File: config.mk
export PLATFORM = ihp-sg13g2
export DESIGN_NAME = alu_operand_issue
export DESIGN_NICKNAME = d
export VERILOG_FILES = /design/src/rtl/alu_operand_issue.sv
export SDC_FILE = /design/constraint.sdc
export NUM_CORES = 1
export LEC_CHECK = 0
export ABC_AREA = 1
export BUFFER_PORTS_ARGS = -buffer_cell sg13g2_buf_2
export CAP_MARGIN = 20
export CORE_MARGIN = 20
export CORE_UTILIZATION = 45
export DETAILED_ROUTE_END_ITERATION = 16
export GPL_TIMING_DRIVEN = 0
export PLACE_DENSITY = 0.65
export SYNTH_ARGS = -nofsm -noshare
export SYNTH_HDL_FRONTEND = slang
export SYNTH_SLANG_ARGS = --single-unit
File: constraint.sdc
create_clock -name clk -period 8.6 [get_ports clk]
set_input_delay 1.72 -clock clk [delete_from_list [all_inputs] [get_ports clk]]
set_output_delay 1.72 -clock clk [all_outputs]
set_load 0.1 [all_outputs]
File: src/rtl/alu_operand_issue.sv
// Decode/operand-fetch stage feeding the 16-bit ALU: 8x16 register file, pending
// scoreboard, one-entry issue register. Define ALU_ISSUE_FWD_EN to bypass writeback data.
module alu_operand_issue #(
    parameter int              DW      = 16,
    parameter int              NREG    = 8,
    parameter logic [DW-1:0]   RST_VAL = '0
) (
    input  logic          clk,
    input  logic          rst,
    input  logic          in_valid,
    input  logic [15:0]   in_instr,
    output logic          in_ready,
    output logic          out_valid,
    input  logic          out_ready,
    output logic [3:0]    out_opcode,
    output logic [DW-1:0] out_rsval,
    output logic [DW-1:0] out_rtval,
    output logic [2:0]    out_shamt,
    output logic [2:0]    out_rd,
    input  logic          wb_en,
    input  logic [2:0]    wb_addr,
    input  logic [DW-1:0] wb_data,
    output logic          illegal
);

    // Handshake: a transfer happens on a rising edge where valid & ready are both high;
    // the producer holds its payload stable while valid is high and ready is low.

    logic [DW-1:0]   r_regs [NREG];
    logic [NREG-1:0] r_pending;

    logic            r_out_valid;
    logic [3:0]      r_out_opcode;
    logic [DW-1:0]   r_out_rsval;
    logic [DW-1:0]   r_out_rtval;
    logic [2:0]      r_out_shamt;
    logic [2:0]      r_out_rd;
    logic            r_illegal;

    logic [3:0]      w_op;
    logic [2:0]      w_rs;
    logic [2:0]      w_rt;
    logic [2:0]      w_rd;
    logic [2:0]      w_shamt;
    logic            w_legal;
    logic            w_use_rs;
    logic            w_use_rt;
    logic            w_rs_byp;
    logic            w_rt_byp;
    logic            w_haz_rs;
    logic            w_haz_rt;
    logic            w_hazard;
    logic [DW-1:0]   w_rs_val;
    logic [DW-1:0]   w_rt_val;
    logic            w_accept;
    logic            w_wb_write;

    assign w_op    = in_instr[15:12];
    assign w_rs    = in_instr[11:9];
    assign w_rt    = in_instr[8:6];
    assign w_rd    = in_instr[5:3];
    assign w_shamt = in_instr[2:0];

    always_comb begin
        w_legal  = 1'b0;
        w_use_rs = 1'b0;
        w_use_rt = 1'b0;
        case (w_op)
            4'd0, 4'd3, 4'd4, 4'd6, 4'd7: begin
                w_legal  = 1'b1;
                w_use_rs = 1'b1;
                w_use_rt = 1'b1;
            end
            4'd1, 4'd2: begin
                w_legal  = 1'b1;
                w_use_rs = 1'b1;
            end
            4'd11, 4'd12: begin
                w_legal  = 1'b1;
            end
            default: begin
                w_legal  = 1'b0;
            end
        endcase
    end

    assign w_wb_write = wb_en && (wb_addr != 3'd0);

`ifdef ALU_ISSUE_FWD_EN
    assign w_rs_byp = w_wb_write && (wb_addr == w_rs);
    assign w_rt_byp = w_wb_write && (wb_addr == w_rt);
`else
    assign w_rs_byp = 1'b0;
    assign w_rt_byp = 1'b0;
`endif

    // r0 is never marked pending, so no explicit r0 exclusion is needed here.
    assign w_haz_rs = w_use_rs && r_pending[w_rs] && !w_rs_byp;
    assign w_haz_rt = w_use_rt && r_pending[w_rt] && !w_rt_byp;
    assign w_hazard = w_haz_rs || w_haz_rt;

    always_comb begin
        w_rs_val = '0;
        w_rt_val = '0;
        if (w_use_rs && (w_rs != 3'd0)) begin
            w_rs_val = w_rs_byp ? wb_data : r_regs[w_rs];
        end
        if (w_use_rt && (w_rt != 3'd0)) begin
            w_rt_val = w_rt_byp ? wb_data : r_regs[w_rt];
        end
    end

    // Illegal opcodes are swallowed without a hazard check since they never issue.
    assign in_ready = (!r_out_valid || out_ready) && (!w_legal || !w_hazard);
    assign w_accept = in_valid && in_ready;

    always_ff @(posedge clk or posedge rst) begin
        if (rst) begin
            for (int i = 0; i < NREG; i++) begin
                r_regs[i] <= RST_VAL;
            end
            r_pending <= '0;
        end else begin
            if (w_wb_write) begin
                r_regs[wb_addr]    <= wb_data;
                r_pending[wb_addr] <= 1'b0;
            end
            // Later assignment wins: a new issue re-claims a register being written back.
            if (w_accept && w_legal && (w_rd != 3'd0)) begin
                r_pending[w_rd] <= 1'b1;
            end
        end
    end

    always_ff @(posedge clk or posedge rst) begin
        if (rst) begin
            r_out_valid  <= 1'b0;
            r_out_opcode <= '0;
            r_out_rsval  <= '0;
            r_out_rtval  <= '0;
            r_out_shamt  <= '0;
            r_out_rd     <= '0;
            r_illegal    <= 1'b0;
        end else begin
            r_illegal <= w_accept && !w_legal;
            if (w_accept && w_legal) begin
                r_out_valid  <= 1'b1;
                r_out_opcode <= w_op;
                r_out_rsval  <= w_rs_val;
                r_out_rtval  <= w_rt_val;
                r_out_shamt  <= w_shamt;
                r_out_rd     <= w_rd;
            end else if (out_ready) begin
                r_out_valid  <= 1'b0;
            end
        end
    end

    assign out_valid  = r_out_valid;
    assign out_opcode = r_out_opcode;
    assign out_rsval  = r_out_rsval;
    assign out_rtval  = r_out_rtval;
    assign out_shamt  = r_out_shamt;
    assign out_rd     = r_out_rd;
    assign illegal    = r_illegal;

endmodule

==> results of run 1 <==
## worst min-delay path, delay by kind of cell (launching register included)
| family | cells | cell delay, ns |
|---|---|---|
| simple gates | 1 | 0.04 |
| compound gates | 1 | 0.04 |
| flops | 1 | 0.17 |
## cell families (layout without fill, tap and decap cells)
| group | after synthesis | after routing | share of synthesized area [%] |
|---|---|---|---|
| AO/OA/AOI/OAI | 362 | 362 | 21.8 |
| buffers and inverters | 128 | 360 | 7.43 |
| flip-flops | 163 | 163 | 52.8 |
| AND/OR/NAND/NOR | 348 | 348 | 17.9 |
## area by class of cell
| class | instances | area (µm²) | area share, % |
|---|---|---|---|
| clock inverter | 3 | 16.3 | 0.0902 |
| sequential | 163 | 7990 | 44.1 |
| inverter | 57 | 323 | 1.78 |
| multi-input combinational | 710 | 6020 | 33.2 |
| buffer | 71 | 800 | 4.42 |
| timing repair buffer | 180 | 1460 | 8.04 |
| clock buffer | 49 | 1500 | 8.31 |
## cell usage in the layout (no fill, tap or decap), drive strengths merged
| cell type | count |
|---|---|
| nand3 | 78 |
| o21ai | 240 |
| nor3 | 1 |
| dfrbpq | 163 |
| inv | 60 |
| a21oi | 121 |
| buf | 300 |
| and2 | 1 |
| nand2b | 2 |
| nand2 | 201 |
| nor2 | 60 |
| a21o | 1 |
| nor2b | 5 |
## stage by stage
step	worst slack, ns	cells	utilization (%)	power, W
after floorplan	3.90	1001	-	0.00155
after global placement	2.69	1083	48.8	0.00166
after detailed placement	3.88	1181	51.0	0.00167
after CTS	3.88	1233	55.7	0.00248
after global routing	3.77	1233	55.7	0.00255
final	3.86	1233	55.7	0.00248
## power groups by stage
stage / Sequential, W / Combinational, W / Clock [W]
4_1_cts: 0.00127 / 0.000392 / 0.000813
3_3_place_gp: 0.00129 / 0.000372 / 0
3_5_place_dp: 0.00128 / 0.000390 / 0
6_report: 0.00127 / 0.000392 / 0.000813
2_1_floorplan: 0.00140 / 0.000156 / 0
5_1_grt: 0.00128 / 0.000422 / 0.000849
## layer usage
metal | global-route usage, % | vias to the layer above | share of wire (%)
Metal1 | - | 3989 | -
Metal2 | 24.7 | 3810 | 48
Metal3 | 17.7 | 351 | 46
Metal4 | 0.305 | 20 | 5.2
Metal5 | 0 | - | 0.51
## worst min-delay path by stage
| stage | startpoint | end | slack [ns] | cells after the start |
|---|---|---|---|---|
| 3_5_place_dp | r_regs[78]$_DFFE_PP0P_ | r_regs[78]$_DFFE_PP0P_ | 0.28 | 2 |
| 2_1_floorplan | r_pending[1]$_DFF_PP0_ | r_pending[1]$_DFF_PP0_ | 0.27 | 2 |
| 6_report | r_regs[78]$_DFFE_PP0P_ | r_regs[78]$_DFFE_PP0P_ | 0.29 | 2 |
| 5_1_grt | out_rtval[10]$_DFFE_PP0P_ | out_rtval[10]$_DFFE_PP0P_ | 0.30 | 2 |
| 3_3_place_gp | out_rd[2]$_DFFE_PP0P_ | out_rd[2]$_DFFE_PP0P_ | 0.28 | 2 |
| 4_1_cts | r_regs[78]$_DFFE_PP0P_ | r_regs[78]$_DFFE_PP0P_ | 0.29 | 2 |
## sequential cells by signal (all words and copies together) (netlist names)
| name | cells |
|---|---|
| out_rsval | 16 |
| r_regs | 112 |
| out_opcode | 4 |
| out_rd | 3 |
| illegal | 1 |
| r_pending | 7 |
| out_shamt | 3 |
| out_valid | 1 |
| out_rtval | 16 |
==> results.md, run 1 <==
- Post-CTS Setup Repair Bufs: 0
- Critical path buffers and inverters: 6
- Fin crit share: between 50% and 60%
- Worst path max stage delay: 0.23 ns
- Status: finished, violations left
- Largest net degree at the start of global routing: 17
- Number of max-cap violations: 0
- Clock Power Share: around a third
- Initial drt markers: 560
- Hold crit path type: reg2reg
- Metal4 wire len: just over 2000 µm
- Setup crit end: in_ready
- All-Layer GR Usage: between 10% and 20%
- Startpoint types: input port
- H-tree level count: 5
- Main area contributors after synthesis: dfrbpq_1 53%, o21ai_1 14%, nand2_1 9.5%
- Hold_buf cts: 0
- Worst path required time: about 6.9 ns
- Diode count: 0
- Most frequent cell after synthesis: o21ai_1
- Initial Util: between 40 and 50%
- Pins over their fanout limit: 1
- Syn_area_per_cell: around 15 µm²
- Die area: 49,900 µm²
- Detailed-route wire length per cell: 32.4 µm
- Reg-to-Reg Start: r_pending[4]$_DFF_PP0_
- Clock latency on the worst-skew pair: between 0.3 and 0.4 ns
- First-pass iteration count of the detailed router: 5
- Gate power share: around 16%
- Area after DPL: 16,600 µm²
- Seq/Total Area, Yosys: between 50% and 60%
- Vias in the first global route: about 8,000
- CP Max Fanout: 8
- Area of the core: about 32,000 µm²
- P_leak: a little over 1000 nW
- Finished Cell Area: 18,100 µm²
- Clock Skew: 0.00537 ns
- Top delay family on crit path: buffers and inverters
- Metal3 routed WL: ~18,000 µm
- Initial antenna violation count: 0
- Syn Nets: roughly 1,000
- Register bit total from synthesis: 163
- Cts bufs inserted: just under 50
- CP cell instances: buf_2 > buf_8 > buf_1 > nor2_2 > buf_4 > buf_1 > a21oi_2 > nand3_1 > nand2_1 > and2_1 > buf_2
- Failing checks: max-fanout violations
- WS Path Type: in2out
- Residual DRC count: 0
- Critical path depth: 11
- Ys Warns: 1
- Area Growth Syn to Fin: 19.7%
- Worst VDD drop: 4.96 mV
- Setup repair after global routing missed its margin: no
- Netlist cell types: 22
- Post-Synthesis Cells: 1,001
- Fin. max-slew vios: 0
- Reg-to-Reg End: out_rtval[0]$_DFFE_PP0P_
- Die Y-Extent: between 200 and 250 µm
- Net switching power: 0.000609 W
- Endpoint class of the critical path: output port
- Rows: 47
- Crit path time final: roughly 4.7 ns
- CTS Buffer Depth: 3
- CTS root buffer: buf_8
- Pwr dens: between 100 and 150 nW/µm²
- Die width: 223 µm
- Routed wire length: between 30,000 and 40,000 µm
- Main synth FF type: dfrbpq_1
- First-pass GRT wire length: between 50,000 and 60,000 µm
- Setup TNS: 0 ns
- IO Pins: 85
- FMAX: approximately 210 MHz
- GPL Wtd Cong: between 0.5 and 0.6
- Worst R2R Path Depth: 16
- R2r setup slk: 6.61 ns
- Overflow after GRT: 0
- Clock sinks: 163
- DR vias: ~8,200
- Fin Hold WS: ~0.29 ns
- Fillers: approximately 1,800
- # Taps: 0
- Nets@finish: between 1,000 and 1,500
- P_int: roughly 0.0019 W
- DR vias/cell: ~6.6
- CTS tree: done
- Synth Cell Area: 15,100 µm²
- Worst path slowest cell: buf_1
- Clock slew at reported path FFs: 0.02 ns
- Seq pwr share: 51.3%
- Top cell type by total area after synthesis: dfrbpq_1
- Worst Max-Slew Pin Slew: about 0.43 ns
- Worst Setup SP: in_instr[6]
- Top cell type's share of synthesized area: a little over half
- Post-DP HPWL: 31,500 µm
- Synth top cells by count: 240 x o21ai_1, 199 x nand2_1, 163 x dfrbpq_1
- Metal2 wire length: roughly 19,000 µm
- Post-route ant nets: 0
- Relative slew slack: roughly 83%
- Final hold violations: 0
- Share of post-route cells with drive strength above 1: 13.5%
- Post-CTS Resized: 0
- Data arrival, critical path: 3.02 ns
- Final setup fails: 0
- Number of I/O port buffers: 82
- Switching Fraction: between 20% and 30%
No activity file was read; power rests on OpenSTA's default activity.
==> run 2: changes to the inputs <==
--- a/config.mk
+++ b/config.mk
@@ -12,7 +12,7 @@
 export CORE_UTILIZATION = 45
 export DETAILED_ROUTE_END_ITERATION = 16
 export GPL_TIMING_DRIVEN = 0
-export PLACE_DENSITY = 0.65
+export PLACE_DENSITY = 0.68
 export SYNTH_ARGS = -nofsm -noshare
 export SYNTH_HDL_FRONTEND = slang
 export SYNTH_SLANG_ARGS = --single-unit
==> constraint.sdc (replaced) <==
create_clock -name clk -period 4.18 [get_ports clk]
set_input_delay 0.836 -clock clk [delete_from_list [all_inputs] [get_ports clk]]
set_output_delay 0.836 -clock clk [all_outputs]
set_load 0.1 [all_outputs]
==> run 2 against run 1 <==
The run still ends with max-fanout violations unresolved. Via count is 1.0% lower. Count of clock-buffer cells in the layout stayed put. Routed wire length is 0.94% lower. Die area stayed put. Utilization stayed put. First-iteration DRC count is 2.3% lower. Combinational power is 110% higher.
==> results.md, run 2 (synthesis results as in run 1) <==
- Reg-to-Reg Start: r_pending[4]$_DFF_PP0_
- Vias in the first global route: ~8,000
- Clock sinks: roughly 160
- Routed wire length: 39,500 µm
- Cell Count, Final, Fillers Out: roughly 1,200
- Fin Hold WS: 0.286 ns
- Worst path required time: around 3.3 ns
- Worst R2R Path Depth: 17
- IO Pins: 85
- Clock Power Share: 32.8%
- Hold_buf cts: 0
- Final hold violations: 0
- Hold path depth: 2
- First-pass GRT wire length: 59,800 µm
- Clock slew at reported path FFs: around 0.030 ns
- Worst Max-Slew Pin Slew: 0.430 ns
- Startpoint types: input port
- Diode count: 0
- Post-CTS Setup Repair Bufs: 0
- Fin. max-slew vios: 0
- CTS tree: done
- P_leak: slightly above 1000 nW
- Post-CTS Resized: 0
- Register with the most flip-flops: r_regs
- First-pass iteration count of the detailed router: 6
- Number of max-cap violations: 0
- Clock Skew: around 0.0076 ns
- Finished Cell Area: 18,100 µm²
- Share of post-route cells with drive strength above 1: between 10% and 20%
- Commonest cells after routing, fill and taps aside: 240 x o21ai_1, 199 x nand2_1, 163 x dfrbpq_1, 150 x buf_1, 118 x a21oi_1
- P_int: slightly below 0.004 W
- Die Y-Extent: between 200 and 250 µm
- Seq pwr share: 51.3%
- DR vias/cell: between 6 and 7
- Failing checks: max-fanout violations
- DR vias: a little over 8,000
- Die width: ~220 µm
- Worst VDD drop: roughly 3.7 mV
- Detailed-route wire length per cell: about 32 µm
- Clock latency on the worst-skew pair: between 0.3 and 0.4 ns
- Area Growth Syn to Fin: 19.7%
- Endpoint class of the critical path: output port
- Status: finished, violations left
- Die area: about 50,000 µm²
- Nets@finish: approximately 1,300
- Max FFs per register: about 110
- Hold crit path type: reg2reg
- Largest net degree at the start of global routing: 17
- Reg-to-Reg End: out_rsval[12]$_DFFE_PP0P_
- Pins over their fanout limit: 1
- Worst Min Path Start: out_rsval[8]$_DFFE_PP0P_
- Setup TNS: 0 ns
- Pwr dens: between 200 and 300 nW/µm²
- Overflow after GRT: 0
- Initial Util: a little under half
- Post-DP HPWL: slightly above 30,000 µm
- Setup repair after global routing missed its margin: no
- Area after DPL: 16,600 µm²
- Gate power share: 15.9%
- CTS Buffer Depth: 3
- Initial drt markers: about 550
- Data arrival, critical path: between 2 and 2.5 ns
- Fin crit share: between 70% and 80%
- Hold Path End: out_rsval[8]$_DFFE_PP0P_
- WS Path Type: in2out
- Switching Fraction: approximately a quarter
- CTS root buffer: buf_8
- # Taps: 0
- R2r setup slk: about 2.2 ns
- Crit path time final: around 3.0 ns
- GPL Wtd Cong: about 0.57
- All-Layer GR Usage: about a tenth
- Area of the core: about 32,000 µm²
- Cts bufs inserted: between 40 and 50
- Placed cells: approximately 1,200
- H-tree level count: 5
- CP Max Fanout: 8
- Final setup fails: 0
- Initial antenna violation count: 0
- Residual DRC count: 0
- Post-route ant nets: 0
- Number of I/O port buffers: slightly above 80
- Most common cell after layout, fill and taps aside: o21ai_1
- Rows: 47
- Net switching power: ~0.0012 W
- FMAX: approximately 340 MHz
- Relative slew slack: 82.9%
## run 2: cell type report
type | count | area (µm²)
Timing Repair Buffer | 180 | 1460
Fill cell | 1802 | 14400
Sequential cell | 163 | 7990
Clock buffer | 49 | 1500
Clock inverter | 3 | 16.3
Inverter | 57 | 323
Multi-Input combinational cell | 710 | 6020
Buffer | 71 | 800
## run 2: worst max path at each step
stage,start,end,depth (start not counted)
after detailed placement,in_instr[6],out_rsval[12]$_DFFE_PP0P_,18
after global placement,rst,r_regs[76]$_DFFE_PP0P_,2
final,in_instr[6],in_ready,11
after floorplan,rst,illegal$_DFF_PP0_,1
after CTS,in_instr[6],in_ready,11
after global routing,in_instr[6],in_ready,11
## run 2: critical path, stage by stage
cell	delay, ns
buf_2	0.07
buf_8	0.07
buf_1	0.20
nor2_2	0.07
buf_4	0.09
buf_1	0.19
a21oi_2	0.09
nand3_1	0.10
nand2_1	0.08
and2_1	0.10
buf_2	0.21
## run 2: power by group through the flow
stage | clock network, W | registers (W) | logic [W]
after floorplan | 0 | 0.00288 | 0.000321
after global placement | 0 | 0.00265 | 0.000764
after detailed placement | 0 | 0.00262 | 0.000802
after CTS | 0.00167 | 0.00261 | 0.000807
after global routing | 0.00174 | 0.00264 | 0.000873
final | 0.00167 | 0.00261 | 0.000807
## run 2: metal layers
metal / wire (µm) / GRT usage (%) / up-vias / part of all wire [%]
Metal2: 18300 / 24.1 / 3784 / 46
Metal1: - / - / 3987 / -
Metal5: 12 / 0 / - / 0.030
Metal3: 18700 / 17.9 / 309 / 47
Metal4: 2490 / 0.749 / 7 / 6.3
## run 2: stage by stage
step / util (%) / setup WS [ns] / total power, W
final: 55.7 / 1.22 / 0.00509
after global routing: 55.7 / 1.17 / 0.00525
after CTS: 55.7 / 1.24 / 0.00509
after detailed placement: 51.0 / 1.01 / 0.00343
after global placement: 48.8 / -0.774 / 0.00341
after floorplan: - / 0.363 / 0.00320
==> run 3: changes to the inputs <==
--- a/config.mk
+++ b/config.mk
@@ -5,14 +5,14 @@
 export SDC_FILE = /design/constraint.sdc
 export NUM_CORES = 1
 export LEC_CHECK = 0
-export ABC_AREA = 1
+export ABC_AREA = 0
 export BUFFER_PORTS_ARGS = -buffer_cell sg13g2_buf_2
 export CAP_MARGIN = 20
 export CORE_MARGIN = 20
 export CORE_UTILIZATION = 45
 export DETAILED_ROUTE_END_ITERATION = 16
 export GPL_TIMING_DRIVEN = 0
-export PLACE_DENSITY = 0.68
+export PLACE_DENSITY = 0.65
 export SYNTH_ARGS = -nofsm -noshare
 export SYNTH_HDL_FRONTEND = slang
 export SYNTH_SLANG_ARGS = --single-unit
==> constraint.sdc (replaced) <==
create_clock -name clk -period 3.1 [get_ports clk]
set_input_delay 0.62 -clock clk [delete_from_list [all_inputs] [get_ports clk]]
set_output_delay 0.62 -clock clk [all_outputs]
set_load 0.1 [all_outputs]
==> run 3 against run 2 <==
The run still ends with max-fanout violations unresolved. Power increased by 42%. Register-to-register slack got worse by 0.75 ns. Area after synthesis increased by 0.85%. Die area increased by 0.70%. Cell area decreased by 1.4%. Utilization decreased by 1.1 points. Worst setup slack got worse by 0.58 ns. Critical path type unchanged. Critical endpoint unchanged. Worst hold slack improved by 0.027 ns.
==> results.md, run 3 <==
- Post-synthesis xor/xnor area fraction: 0%
- Relative slew slack: 80.8%
- Residual DRC count: 0
- Hold Path End: out_rtval[15]$_DFFE_PP0P_
- First-pass GRT wire length: approximately 50,000 µm
- Hold_buf cts: 0
- Detailed-route wire length per cell: approximately 41 µm
- Post-route ant nets: 0
- Netlist cell types: 28
- Die Y-Extent: around 220 µm
- Die area: 50,200 µm²
- Status: finished, violations left
- Worst R2R Path Depth: 8
- Worst Min Path Start: out_rtval[15]$_DFFE_PP0P_
- Synth Cell Area: roughly 15,000 µm²
- Top delay family on crit path: buffers and inverters
- Pins over their fanout limit: 1
- Diode count: 0
- CTS root buffer: buf_8
- Net switching power: 0.00170 W
- Max FFs per register: around 110
- Top cell type by total area after synthesis: dfrbpq_1
- Post-CTS Resized: 0
- Commonest cells after routing, fill and taps aside: 190 x mux2_1, 163 x dfrbpq_1, 113 x buf_1, 72 x buf_2, 37 x nor2_1
- Area Growth Syn to Fin: 17.0%
- Main combinational cell family by area after synthesis: multiplexers
- Worst path slowest cell: buf_2
- R2r setup slk: roughly 1.4 ns
- Finished Cell Area: 17,800 µm²
- Main area contributors after synthesis: dfrbpq_1 52%, mux2_1 23%, mux4_1 8.2%
- Clock sinks: 163
- Initial antenna violation count: 0
- Clock Skew: 0.00711 ns
- Final worst setup slack: ~0.64 ns
- Vias in the first global route: between 6,000 and 7,000
- Post-synthesis mux area share: 30.8%
- DR vias: between 5,000 and 6,000
- Setup repair after global routing missed its margin: no
- Area of the core: between 30,000 and 40,000 µm²
- Failing checks: max-fanout violations
- Hold crit path type: reg2reg
- Worst Max-Slew Pin Slew: 0.481 ns
- GPL Wtd Cong: between 0.5 and 0.6
- Worst VDD drop: 8.05 mV
- Nets@finish: 856
- Final setup fails: 0
- Number of I/O port buffers: 64
- Worst path max stage delay: 0.26 ns
- Share of post-route cells with drive strength above 1: approximately 17%
- CP cell instances: buf_8 > buf_1 > mux2_1 > a221oi_1 > nor4_2 > nor3_1 > buf_2
- Main synth FF type: dfrbpq_1
- Largest net degree at the start of global routing: 17
- Overflow after GRT: 0
- Compound-gate portion of the synthesized area: approximately 4.7%
- Die width: 224 µm
- Fin. max-slew vios: 0
- Post-CTS Setup Repair Bufs: 0
- Post-synthesis simple-gate area fraction: under 10%
- Initial drt markers: 351
- Syn_area_per_cell: about 24 µm²
- Most common cell after layout, fill and taps aside: mux2_1
- DR vias/cell: ~7.1
- Syn Nets: roughly 670
- WS Path Type: in2out
- Top cell type's share of synthesized area: ~52%
- Worst path required time: approximately 2.5 ns
- H-tree level count: 5
- Seq/Total Area, Yosys: between 50% and 60%
- Data arrival, critical path: roughly 1.8 ns
- Pre-CTS setup slack: around 0.61 ns
- Reg-to-Reg Start: r_pending[5]$_DFF_PP0_
- P_int: ~0.0055 W
- Hold path depth: 1
- CP Max Fanout: 8
- Setup TNS: 0 ns
- First-pass iteration count of the detailed router: 4
- All-Layer GR Usage: 8.94%
- Endpoint class of the critical path: output port
- Register with the most flip-flops: r_regs
- IO Pins: 85
- Core Util, Final: a little over half
- P_leak: around 1100 nW
- Area after DPL: 16,300 µm²
- Clock latency on the worst-skew pair: 0.37 ns
- Most frequent cell after synthesis: mux2_1
- Ys Warns: 1
- Register bit total from synthesis: 163
- Pwr dens: just over 400 nW/µm²
- Cts bufs inserted: 49
- Seq pwr share: between 50% and 60%
- Post-Synthesis Cells: between 600 and 700
- FMAX: approximately 410 MHz
- Clock Power Share: roughly 31%
- Initial Util: a little under half
- CTS Buffer Depth: 3
- Switching Fraction: 23.5%
- Post-DP HPWL: approximately 26,000 µm
- CTS tree: done
- Synth top cells by count: 190 x mux2_1, 163 x dfrbpq_1, 46 x buf_1
- Critical path buffers and inverters: 3
- Reg-to-Reg End: out_rsval[13]$_DFFE_PP0P_
- Routed wire length: about 34,000 µm
- Crit path time final: roughly 2.5 ns
- Fin crit share: around four fifths
- Clock slew at reported path FFs: 0.02 ns
- Rows: 47
- Number of max-cap violations: 0
- Gate power share: between 10% and 20%
- Final hold violations: 0
- # Taps: 0
- Startpoint types: input port
[run 3: changes by cell type after synthesis, sizes merged, moves of 21 or more]
| cell | change |
|---|---|
| mux4 | +33 |
| nand2 | -196 |
| mux2 | +190 |
| a21oi | -104 |
| inv | -51 |
| o21ai | -239 |
| nor3 | +21 |
| nor2 | -23 |
| and2 | +23 |
| nand3 | -78 |
[run 3: layout make-up]
| class | count | area [µm²] |
|---|---|---|
| clock buffer | 49 | 1500 |
| inverter | 6 | 34.5 |
| clock inverter | 3 | 16.3 |
| sequential | 163 | 7990 |
| timing repair buffer | 131 | 1070 |
| multi-input combinational | 399 | 6450 |
| buffer | 66 | 784 |
| fill | 1695 | 14800 |
[run 3: power by group through the flow]
stage | sequential, W | clock (W) | combinational [W]
global route | 0.00368 | 0.00233 | 0.00142
floorplan | 0.00404 | 0 | 0.000639
CTS | 0.00364 | 0.00224 | 0.00135
global placement | 0.00365 | 0 | 0.00130
detailed placement | 0.00366 | 0 | 0.00135
finish | 0.00364 | 0.00223 | 0.00135
[run 3: logic make-up (layout without fill, tap and decap cells)]
logic type | Yosys count | in the layout
flops | 163 | 163
buf+inv | 72 | 255
compound gates | 61 | 61
mux | 223 | 223
simple gates | 115 | 115
[run 3: worst max-delay path by stage]
| stage | start | end | slack (ns) | cells after the start |
|---|---|---|---|---|
| 4_1_cts | in_instr[6] | in_ready | 0.65 | 7 |
| 6_report | in_instr[6] | in_ready | 0.64 | 7 |
| 3_3_place_gp | rst | r_regs[37]$_DFFE_PP0P_ | 0.27 | 2 |
| 3_5_place_dp | in_instr[6] | out_rsval[6]$_DFFE_PP0P_ | 0.61 | 10 |
| 5_1_grt | in_instr[6] | in_ready | 0.58 | 7 |
| 2_1_floorplan | in_instr[6] | in_ready | 0.44 | 5 |
[run 3: stage by stage]
step                hold slack (ns)  instances  power (W)
finish                        0.313        817    0.00722
global route                  0.321        817    0.00743
CTS                           0.316        817    0.00723
detailed placement            0.309        765    0.00501
global placement              0.308        698    0.00495
floorplan                     0.308        634    0.00467
[run 3: per-layer routing]
metal / wire, µm / track usage (%) / part of all wire (%)
Metal3: 15400 / 14.5 / 46
Metal4: 1020 / 0.226 / 3.0
Metal5: 0 / 0 / 0
Metal2: 17400 / 21.8 / 51
